[config.mk]
export PLATFORM = ihp-sg13g2
export DESIGN_NAME = clock_set_ctrl
export DESIGN_NICKNAME = d
export VERILOG_FILES = /design/src/rtl/clock_pkg.sv /design/src/rtl/clock_set_ctrl_btn_repeat.sv /design/src/rtl/clock_set_ctrl.sv
export SDC_FILE = /design/constraint.sdc
export NUM_CORES = 1
export LEC_CHECK = 0
export BUFFER_PORTS_ARGS = -buffer_cell sg13g2_buf_2
export CAP_MARGIN = 10
export CORE_MARGIN = 20
export CORE_UTILIZATION = 55
export CTS_CLUSTER_DIAMETER = 150
export DETAILED_ROUTE_END_ITERATION = 10
export GPL_TIMING_DRIVEN = 0
export HOLD_SLACK_MARGIN = 0.05
export PLACE_DENSITY = 0.75
export SETUP_SLACK_MARGIN = 0.2
export SYNTH_ARGS = -nofsm -noshare
export SYNTH_HDL_FRONTEND = slang
export SYNTH_SLANG_ARGS = --single-unit
[constraint.sdc]
create_clock -name clk_100MHz_i -period 5.2 [get_ports clk_100MHz_i]
set_input_delay 0.52 -clock clk_100MHz_i [delete_from_list [all_inputs] [get_ports clk_100MHz_i]]
set_output_delay 0.52 -clock clk_100MHz_i [all_outputs]
set_load 0.01 [all_outputs]
[src/rtl/clock_pkg.sv]
// Shared types and constants for the HH:MM:SS time-keeping controller.
package clock_pkg;

    typedef enum logic [1:0] {
        RUN   = 2'd0,
        SET_H = 2'd1,
        SET_M = 2'd2,
        SET_S = 2'd3
    } mode_t;

    localparam int HOURS_W   = 5;
    localparam int MIN_SEC_W = 6;

    localparam logic [HOURS_W-1:0]   MAX_HOURS   = 5'd23;
    localparam logic [MIN_SEC_W-1:0] MAX_MIN_SEC = 6'd59;

endpackage

[src/rtl/clock_set_ctrl_btn_repeat.sv]
// Button step generator: one pulse on a rising edge, then auto-repeat
// while the key is held alone (the other button released).
module btn_repeat #(
    parameter int REPEAT_DELAY  = 50_000_000,
    parameter int REPEAT_PERIOD = 10_000_000
) (
    input  logic clk_100MHz_i,
    input  logic rstn_i,
    input  logic key_i,
    input  logic inhibit_i,
    output logic step_o
);

    localparam int CNT_W = $clog2(REPEAT_DELAY + 1);
    // After a repeat the counter restarts so the next hit lands
    // exactly REPEAT_PERIOD cycles later.
    localparam logic [CNT_W-1:0] DELAY_VAL  = CNT_W'(REPEAT_DELAY);
    localparam logic [CNT_W-1:0] RELOAD_VAL = CNT_W'(REPEAT_DELAY - REPEAT_PERIOD + 1);

    logic             key_prev_reg;
    logic [CNT_W-1:0] cnt_reg;
    logic [CNT_W-1:0] cnt_next;
    logic             key_edge;
    logic             repeat_hit;

    // Edge detection and hold counter; the step is combinational so the
    // owner registers its effect one cycle after the key is first seen high.
    always_comb begin
        key_edge   = key_i & ~key_prev_reg;
        repeat_hit = 1'b0;
        cnt_next   = '0;
        if (key_i && !inhibit_i) begin
            if (cnt_reg == DELAY_VAL) begin
                repeat_hit = 1'b1;
                cnt_next   = RELOAD_VAL;
            end else begin
                cnt_next = cnt_reg + 1'b1;
            end
        end
        step_o = key_edge | repeat_hit;
    end

    // History resets high so a key held through reset yields no edge.
    always_ff @(posedge clk_100MHz_i) begin
        if (!rstn_i) begin
            key_prev_reg <= 1'b1;
            cnt_reg      <= '0;
        end else begin
            key_prev_reg <= key_i;
            cnt_reg      <= cnt_next;
        end
    end

endmodule

[src/rtl/clock_set_ctrl.sv]
// Time-keeping and time-setting controller: owns HH:MM:SS, advances on the
// 1 Hz tick in RUN, edits one field at a time in the SET modes and drives
// the blink mask for the field under edit.
module clock_set_ctrl
    import clock_pkg::*;
#(
    parameter int REPEAT_DELAY  = 50_000_000,
    parameter int REPEAT_PERIOD = 10_000_000,
    parameter int BLINK_HALF    = 25_000_000
) (
    input  logic                 clk_100MHz_i,
    input  logic                 rstn_i,
    input  logic                 seconds_pulse_i,
    input  logic                 inc_i,
    input  logic                 dec_i,
    input  logic                 config_i,
    output logic [MIN_SEC_W-1:0] seconds_o,
    output logic [MIN_SEC_W-1:0] minutes_o,
    output logic [HOURS_W-1:0]   hours_o,
    output logic [1:0]           mode_o,
    output logic [2:0]           blank_mask_o
);

    localparam int BLINK_W = (BLINK_HALF > 1) ? $clog2(BLINK_HALF) : 1;
    localparam logic [BLINK_W-1:0] BLINK_LAST = BLINK_W'(BLINK_HALF - 1);

    mode_t                mode_reg, mode_next;
    logic [HOURS_W-1:0]   hours_reg, hours_next;
    logic [MIN_SEC_W-1:0] minutes_reg, minutes_next;
    logic [MIN_SEC_W-1:0] seconds_reg, seconds_next;
    logic [BLINK_W-1:0]   blink_cnt_reg, blink_cnt_next;
    logic                 phase_reg, phase_next;
    logic [2:0]           mask_reg, mask_next;
    logic                 cfg_prev_reg;

    logic [1:0] key_lvl;
    logic [1:0] key_step;
    logic       cfg_edge;
    logic       do_inc;
    logic       do_dec;
    logic       step;

    // Index 0 = inc, 1 = dec; each button is inhibited by the other.
    assign key_lvl = {dec_i, inc_i};

    generate
        for (genvar gi = 0; gi < 2; gi++) begin : g_btn
            btn_repeat #(
                .REPEAT_DELAY (REPEAT_DELAY),
                .REPEAT_PERIOD(REPEAT_PERIOD)
            ) u_btn (
                .clk_100MHz_i(clk_100MHz_i),
                .rstn_i      (rstn_i),
                .key_i       (key_lvl[gi]),
                .inhibit_i   (key_lvl[1-gi]),
                .step_o      (key_step[gi])
            );
        end
    endgenerate

    // Next-state logic: mode sequencing, time update, blink and mask.
    always_comb begin
        mode_next      = mode_reg;
        hours_next     = hours_reg;
        minutes_next   = minutes_reg;
        seconds_next   = seconds_reg;
        blink_cnt_next = blink_cnt_reg;
        phase_next     = phase_reg;
        mask_next      = 3'b000;

        cfg_edge = config_i & ~cfg_prev_reg;
        // Opposing steps in the same cycle cancel; a config edge wins over a step.
        do_inc = key_step[0] & ~key_step[1];
        do_dec = key_step[1] & ~key_step[0];
        step   = (do_inc | do_dec) & ~cfg_edge & (mode_reg != RUN);

        case (mode_reg)
            RUN: begin
                if (seconds_pulse_i) begin
                    if (seconds_reg == MAX_MIN_SEC) begin
                        seconds_next = '0;
                        if (minutes_reg == MAX_MIN_SEC) begin
                            minutes_next = '0;
                            hours_next   = (hours_reg == MAX_HOURS) ? '0 : hours_reg + 1'b1;
                        end else begin
                            minutes_next = minutes_reg + 1'b1;
                        end
                    end else begin
                        seconds_next = seconds_reg + 1'b1;
                    end
                end
            end
            SET_H: begin
                if (step) begin
                    if (do_inc) hours_next = (hours_reg == MAX_HOURS) ? '0 : hours_reg + 1'b1;
                    else        hours_next = (hours_reg == '0) ? MAX_HOURS : hours_reg - 1'b1;
                end
            end
            SET_M: begin
                if (step) begin
                    if (do_inc) minutes_next = (minutes_reg == MAX_MIN_SEC) ? '0 : minutes_reg + 1'b1;
                    else        minutes_next = (minutes_reg == '0) ? MAX_MIN_SEC : minutes_reg - 1'b1;
                end
            end
            default: begin
                if (step) begin
                    if (do_inc) seconds_next = (seconds_reg == MAX_MIN_SEC) ? '0 : seconds_reg + 1'b1;
                    else        seconds_next = (seconds_reg == '0) ? MAX_MIN_SEC : seconds_reg - 1'b1;
                end
            end
        endcase

        if (cfg_edge) begin
            case (mode_reg)
                RUN:     mode_next = SET_H;
                SET_H:   mode_next = SET_M;
                SET_M:   mode_next = SET_S;
                default: mode_next = RUN;
            endcase
        end

        // Any edit activity restarts the blink so the field is shown at once.
        if (cfg_edge || step) begin
            blink_cnt_next = '0;
            phase_next     = 1'b0;
        end else if (blink_cnt_reg == BLINK_LAST) begin
            blink_cnt_next = '0;
            phase_next     = ~phase_reg;
        end else begin
            blink_cnt_next = blink_cnt_reg + 1'b1;
        end

        case (mode_next)
            SET_H:   mask_next = {phase_next, 2'b00};
            SET_M:   mask_next = {1'b0, phase_next, 1'b0};
            SET_S:   mask_next = {2'b00, phase_next};
            default: mask_next = 3'b000;
        endcase
    end

    // State registers with synchronous active-low reset.
    always_ff @(posedge clk_100MHz_i) begin
        if (!rstn_i) begin
            mode_reg      <= RUN;
            hours_reg     <= '0;
            minutes_reg   <= '0;
            seconds_reg   <= '0;
            blink_cnt_reg <= '0;
            phase_reg     <= 1'b0;
            mask_reg      <= 3'b000;
            cfg_prev_reg  <= 1'b1;
        end else begin
            mode_reg      <= mode_next;
            hours_reg     <= hours_next;
            minutes_reg   <= minutes_next;
            seconds_reg   <= seconds_next;
            blink_cnt_reg <= blink_cnt_next;
            phase_reg     <= phase_next;
            mask_reg      <= mask_next;
            cfg_prev_reg  <= config_i;
        end
    end

    assign seconds_o    = seconds_reg;
    assign minutes_o    = minutes_reg;
    assign hours_o      = hours_reg;
    assign mode_o       = mode_reg;
    assign blank_mask_o = mask_reg;

endmodule

==> results of run 1 <==
cell type report:
cell class	count	area [sq um]	share of cell area (%)
sequential	103	5050	43.3
multi-input combinational	448	4570	39.1
tie	103	748	6.41
buffer	41	397	3.41
clock buffer	17	392	3.36
timing repair buffer	41	341	2.92
inverter	23	125	1.07
clock inverter	9	49.0	0.420
logic make-up (layout without fill, tap and decap cells):
logic type,after synthesis,count (layout)
simple gates,301,301
flops,103,103
xor+xnor,82,82
buf+inv,64,131
compound gates,63,63
mux,2,2
other cells,1,103
per-layer routing:
metal   GRT usage (%)  share of wire [%]  up-vias  routed length, microns
Metal5              0                  0        -                       0
Metal3           9.89                 40      101                    6050
Metal2           18.6                 57     1907                    8640
Metal4              0                2.6        0                     394
Metal1              -                  -     2376                       -
layout by cell type, fill, tap and decap left out:
cell type and instances:
tiehi 103, a22oi_1 8, or4_1 4, or2_1 8, buf_8 20, a221oi_1 7
or3_1 1, buf_4 3, nor2b_1 10, nand4_1 20, a21o_1 7, o21ai_1 23
nor4_2 1, and4_2 2, nor3_1 16, buf_1 41, a21oi_2 2, nand2_1 38
buf_2 35, xor2_1 40, mux2_1 2, xnor2_1 42, nand3b_1 1, nand3_1 24
nand2b_1 17, and3_1 12, nor3_2 3, a21oi_1 16, nor4_1 8, nor2_1 116
and2_1 10, inv_1 32, and4_1 10, dfrbpq_1 103
through the flow:
stage | instances | instance area (sq um) | power (uW) | hold slack, ns | setup slack, ns
4_1_cts | 785 | 11700 | 1600 | 0.321 | 3.18
2_1_floorplan | 718 | 10900 | 1150 | 0.279 | 3.52
3_3_place_gp | 742 | 11100 | 1160 | 0.302 | 3.13
3_5_place_dp | 759 | 11200 | 1160 | 0.310 | 2.97
6_report | 785 | 11700 | 1590 | 0.321 | 3.21
5_1_grt | 785 | 11700 | 1640 | 0.339 | 2.92
worst paths after layout:
check	cells after the start	to	slack, ns	from
worst max-delay path	11	blink_cnt_reg[14]$_SDFF_PP0_	3.21	g_btn[1].u_btn.cnt_reg[21]$_SDFF_PN0_
worst min-delay path	1	blink_cnt_reg[0]$_SDFF_PP0_	0.32	blink_cnt_reg[0]$_SDFF_PP0_
worst max register to register	11	blink_cnt_reg[14]$_SDFF_PP0_	3.21	g_btn[1].u_btn.cnt_reg[21]$_SDFF_PN0_
worst min register to register	1	blink_cnt_reg[0]$_SDFF_PP0_	0.32	blink_cnt_reg[0]$_SDFF_PP0_
power by group through the flow:
stage                     registers, uW  logic, uW  clock network, uW
final                              1090       66.0                436
after global routing               1090       75.1                477
after CTS                          1090       64.9                448
after detailed placement           1100       64.6                  0
after global placement             1100       61.4                  0
after floorplan                    1100       47.3                  0
worst max-delay path, cell delays in order, from the launching register on:
cell and delay, ns:
dfrbpq_1 0.21, nand4_1 0.20, nor3_2 0.16, nand4_1 0.32
a221oi_1 0.23, buf_2 0.15, a21oi_1 0.10, nand2b_1 0.05
buf_2 0.11, buf_2 0.10, buf_1 0.16, nor2_1 0.08
==> impl_metrics.py, run 1 <==
metrics = {
    "clocking": {
        "hold_buffers": 0,
        "cts_buffer_depth": 2,
        "clock_sinks": 103,
        "clk_latency_ns": 0.34,
        "post_cts_resized": 0,
        "cts_root_buf": "buf_4",
        "postCtsSetupRepairBufs": 0,
        "htree_levels": 4,
        "path_clk_slew_ns": 0.04,
        "cts_tree": "done",
        "cts_buffers": 17,
    },
    "place": {
        "hpwlAfterDp_microns": 11500,
        "place_congestion": 0.493,
        "io_buffers": 24,
    },
    "synthesis": {
        "yosys_warnings": 1,
        "ys_ff_latch": 103,
        "ys_seq_area_share_pct": 49.8,
        "syn_area_sq_um": 10100,
        "synthMuxAreaShare_pct": 0.358,
        "synth-compound-area-share_pct": 6.51,
        "synth_area_per_cell_sq_um": 16.5,
        "synthXorXnorAreaFrac_pct": 11.7,
        "synth_comb_area_leader": "simple AND/OR/NAND/NOR gates",
        "synth.top_cell.area_share_pct": 49.8,
        "synthCells": 616,
        "yosysMostFrequentCell": "nor2_1",
        "yosys-top-cells-count": "nor2_1 (116), dfrbpq_1 (103), xnor2_1 (42)",
        "synth_area_leader_cell": "dfrbpq_1",
        "synth.distinct_cells": 34,
        "netlist_top_cells_area": "dfrbpq_1 (50%), nor2_1 (8.3%), xnor2_1 (6.0%), xor2_1 (5.7%), nand2_1 (2.7%)",
        "synth_ff_type": "dfrbpq_1",
        "synth_simple_gate_area_share_pct": 26.4,
    },
    "sta": {
        "timing.fmax_mhz": 502,
        "rsz0062_at_grt": "false",
        "drv_slew": 0,
        "maxSlewHeadroom_pct": 87.5,
        "fanout_violations": 1,
        "setup_tns_ns": 0,
        "finalClockSkew_ns": 0.00476,
        "period_share_pct": 38.3,
        "fin_crit_ns": 1.99,
        "finalHoldViolCount": 0,
        "worst_slew_pin_slew_ns": 0.312,
        "setup_viol": 0,
    },
    "detailed_routing": {
        "detail-route-antenna-nets": 0,
        "wl_per_cell_microns": 19.2,
        "drcViolationCount": 0,
        "drt_iter0_markers": 266,
        "wl_microns": 15100,
        "via_per_inst": 5.58,
        "vias": 4384,
        "first_pass_iters": 4,
    },
    "floorplan": {
        "dieArea_sq_um": 30900,
        "core_sq_um": 17900,
        "start_util_pct": 56.6,
        "die-height_microns": 176,
        "die_w_microns": 176,
        "io_pins": 28,
        "rows": 35,
        "taps": 0,
    },
    "power_and_ir_drop": {
        "combPwrFrac_pct": 4.2,
        "p_per_area_nw_per_um2": 136,
        "intPower_uw": 1340,
        "p_leak_uw": 0.433,
        "p_seq_share_pct": 68.4,
        "ir_worst_vdd_mv": 1.92,
        "switching_share_pct": 15.5,
        "pwr-share-clk_pct": 27.5,
        "power.switching_uw": 246,
    },
    "grt": {
        "first_global_vias": 4238,
        "antenna_found_initial": 0,
        "grt-ovfl-total": 0,
        "grt_pass1_wl_microns": 25200,
        "grt_use_total_pct": 6.85,
        "grt_max_degree": 17,
    },
    "finish": {
        "largest_reg_flops": 52,
        "antennaDiodeCount": 0,
        "finalNetCount": 784,
        "fill_cells": 923,
        "area_growth_syn_to_layout_pct": 15.0,
        "final_core_util_pct": 65.1,
        "final_layout_size_suffix_gt1_share_pct": 8.41,
    },
    "critical_path": {
        "crit_fanout": 8,
        "path_class": "reg -> reg",
        "worstSetupEndpointType": "register",
        "arrival_ns": 2.21,
        "start_kind": "register",
        "critical_path_required_ns": 5.42,
    },
    "status": {
        "status": "complete, but fails checks",
        "violations": "max-fanout violations",
    },
    "flow_run": {
        "drv.max_cap_violation_count": 0,
    },
    "hold_path": {
        "worst_hold_path_type": "reg -> reg",
    },
}
Power figures use the tool's default switching activity.
==> inputs of run 2 (changes only) <==
ABC_AREA = 1   (was unset)
PLACE_DENSITY = 0.78   (was 0.75)
clock period = 1.8 ns   (was 5.2 ns; I/O delays follow)
==> run 2 against run 1 <==
Against the previous run: the run ends with max-fanout violations, negative setup slack unresolved; total power rose to 3.0 times the previous value; register-to-register slack worse by 3.4 ns; synthesized cell count up 9.7%; first-iteration DRC count up 45%; synthesized area down 3.5%; largest power group unchanged.
==> impl_metrics.py, run 2 <==
metrics = {
    "status": {
        "status": "complete, but fails checks",
        "violations": "max-fanout violations, negative setup slack",
    },
    "synthesis": {
        "yosys-top-cells-count": "nor2_1 (113), dfrbpq_1 (103), inv_1 (98)",
        "synthCells": 676,
        "ys_seq_area_share_pct": 51.6,
        "synth_area_leader_cell": "dfrbpq_1",
        "synth.top_cell.area_share_pct": 51.6,
        "synth.distinct_cells": 28,
        "yosysMostFrequentCell": "nor2_1",
        "synth_area_per_cell_sq_um": 14.5,
        "netlist_top_cells_area": "dfrbpq_1 (52%), nor2_1 (8.4%), nor3_1 (6.6%), nand2_1 (6.5%), inv_1 (5.5%)",
        "yosys_warnings": 1,
        "synth_ff_type": "dfrbpq_1",
        "ys_ff_latch": 103,
        "syn_area_sq_um": 9790,
    },
    "floorplan": {
        "die-height_microns": 173,
        "dieArea_sq_um": 30100,
        "rows": 34,
        "start_util_pct": 57.3,
        "taps": 0,
        "die_w_microns": 173,
        "io_pins": 28,
        "core_sq_um": 17100,
    },
    "finish": {
        "antennaDiodeCount": 0,
        "final_core_util_pct": 76.4,
        "final_cell_area_sq_um": 13100,
        "area_growth_syn_to_layout_pct": 33.5,
        "layout_commonest_cell": "buf_1",
        "final_layout_size_suffix_gt1_share_pct": 20.9,
        "mostFrequentLayoutCells": "buf_1 (129), tiehi (103), inv_1 (95)",
        "largest_reg_flops": 52,
        "fill_cells": 734,
        "finalNetCount": 988,
    },
    "critical_path": {
        "r2r-end": "blink_cnt_reg[10]$_SDFF_PP0_",
        "critical_path_required_ns": 1.99,
        "crit_path_top_delay_cell": "dfrbpq_1",
        "cpMostUsedCell": "nand2_1",
        "worstSetupEndpointType": "register",
        "worstRegToRegCells": 15,
        "path_class": "reg -> reg",
        "cp-startpoint": "g_btn[1].u_btn.cnt_reg[15]$_SDFF_PP0_",
        "r2r_setup_slack_ns": -0.17,
        "arrival_ns": 2.16,
        "cp_cell_sequence": "nand3_1 > nor2_1 > nand2_1 > nor2_2 > nand2_1 > nand2_1 > nand2_1 > xnor2_1 > nand2_1 > nand2_1 > nor2b_2 > inv_1 > buf_1 > buf_4 > nor3_1",
        "worst_path_largest_cell_delay_ns": 0.29,
        "start_kind": "register",
        "reg2reg_from": "g_btn[1].u_btn.cnt_reg[15]$_SDFF_PP0_",
        "crit_fanout": 8,
    },
    "sta": {
        "finalHoldViolCount": 0,
        "finalClockSkew_ns": 0.0109,
        "worst_slew_pin_slew_ns": 0.336,
        "maxSlewHeadroom_pct": 86.6,
        "setup_ws_ns": -0.170,
        "period_share_pct": 109,
        "setup_viol": 47,
        "rsz0062_at_grt": "true",
        "holdWs_ns": 0.137,
        "fanout_violations": 1,
        "fin_crit_ns": 1.97,
        "drv_slew": 0,
        "timing.fmax_mhz": 508,
    },
    "power_and_ir_drop": {
        "p_leak_uw": 0.326,
        "p_per_area_nw_per_um2": 360,
        "ir_worst_vdd_mv": 2.98,
    },
    "hold_path": {
        "min_delay_worst_endpoint": "mode_o[1]$_SDFF_PN0_",
        "worst_hold_path_type": "in -> reg",
        "holdPathStages": 3,
        "hp-start": "rstn_i",
    },
    "clocking": {
        "path_clk_slew_ns": 0.04,
        "cts_root_buf": "buf_4",
        "clk_latency_ns": 0.35,
        "clock_sinks": 103,
        "cts_tree": "done",
        "htree_levels": 4,
        "cts_buffer_depth": 2,
        "cts_buffers": 17,
    },
    "detailed_routing": {
        "metal3_length_microns": 7840,
        "vias": 5723,
        "metal2_length_microns": 11600,
        "highest_layer": "Metal5",
        "wl_microns": 22200,
        "via_per_inst": 5.75,
        "drcViolationCount": 0,
        "detail-route-antenna-nets": 0,
        "wl_metal4_microns": 2720,
        "drt_iter0_markers": 385,
        "wl_per_cell_microns": 22.3,
        "first_pass_iters": 5,
    },
    "grt": {
        "grt_max_degree": 17,
        "antenna_found_initial": 0,
        "first_global_vias": 5114,
        "grt-ovfl-total": 0,
        "grt_use_total_pct": 8.45,
        "grt_pass1_wl_microns": 30300,
    },
    "flow_run": {
        "drv.max_cap_violation_count": 0,
    },
    "place": {
        "place_congestion": 0.504,
        "io_buffers": 26,
        "hpwlAfterDp_microns": 11700,
        "placed_area_sq_um": 10800,
    },
}
run 2: cell count changes in the layout (fill, tap and decap cells not counted), moves of 24 or more:
cell,previous run,this run
buf_1,41,129
inv_1,32,95
xor2_1,40,0
nor3_1,16,51
nand2_1,38,71
nor2_2,0,28
nor3_2,3,30
buf_2,35,61
nand2_2,0,26
nor2_1,116,91
xnor2_1,42,18
run 2: final cells by class:
class / instances / area, sq um / share of cell area (%)
repair buffers: 185 / 1600 / 12.3
clock inverters: 9 / 49.0 / 0.375
plain buffers: 13 / 102 / 0.778
multi-input cells: 461 / 4490 / 34.4
flip-flops and latches: 103 / 5060 / 38.7
inverters: 98 / 573 / 4.39
tie cells: 103 / 748 / 5.72
clock buffers: 23 / 435 / 3.33
run 2: routing by layer:
metal / GRT usage [%] / vias up
Metal4: 0.642 / 2
Metal3: 11.3 / 370
Metal2: 23.5 / 2563
Metal1: - / 2788
Metal5: 0 / -
run 2: worst max-delay path by stage:
stage                                                  to  depth (start not counted)
floorplan           g_btn[1].u_btn.cnt_reg[24]$_SDFF_PP0_                         15
global placement    g_btn[0].u_btn.cnt_reg[21]$_SDFF_PN0_                         12
detailed placement  g_btn[1].u_btn.cnt_reg[24]$_SDFF_PP0_                         15
CTS                 g_btn[1].u_btn.cnt_reg[24]$_SDFF_PP0_                         16
global route                 blink_cnt_reg[10]$_SDFF_PP0_                         15
finish                       blink_cnt_reg[10]$_SDFF_PP0_                         15
run 2: critical path: cells and delay by family, from the launching register on:
family                    cells  cell delay (ns)
xor gates and xnor gates      1             0.15
buffers and inverters         3             0.31
DFF                           1             0.29
and+or+nand+nor              11             1.05
run 2: kinds of logic (layout without fill, tap and decap cells):
family	Yosys count	in the layout	share of synthesized area (%)
muxes	1	1	0.185
buffers and inverters	111	328	6.43
AOI/OAI and AO/OA	68	68	6.45
xor gates and xnor gates	18	18	2.67
and+or+nand+nor	374	374	32.6
other	1	103	0.0742
DFF	103	103	51.6
run 2: power by group:
part           total, uW  internal [uW]  switching [uW]
Combinational        220           80.3             140
Clock               1340            724             616
Sequential          3140           3120            16.3
run 2: stage by stage:
step / power (uW) / std cells / TNS (ns) / worst slack, ns
final: 4700 / 995 / -3.57 / -0.170
after global routing: 4820 / 995 / -10.14 / -0.274
after CTS: 4660 / 957 / 0 / 0.0805
after detailed placement: 3350 / 813 / -7.22 / -0.232
after global placement: 3340 / 804 / -3.52 / -0.137
after floorplan: 3300 / 778 / 0 / 0.110
run 2: repair_timing:
| action | in CTS | in global routing |
|---|---|---|
| setup buffers | 108 | 38 |
| pin swaps | 36 | 34 |
| gates resized for setup | 47 | 96 |
| hold endpoints to repair | 4 | 0 |
| setup endpoints to repair | 66 | 87 |
| hold buffers | 4 | 0 |
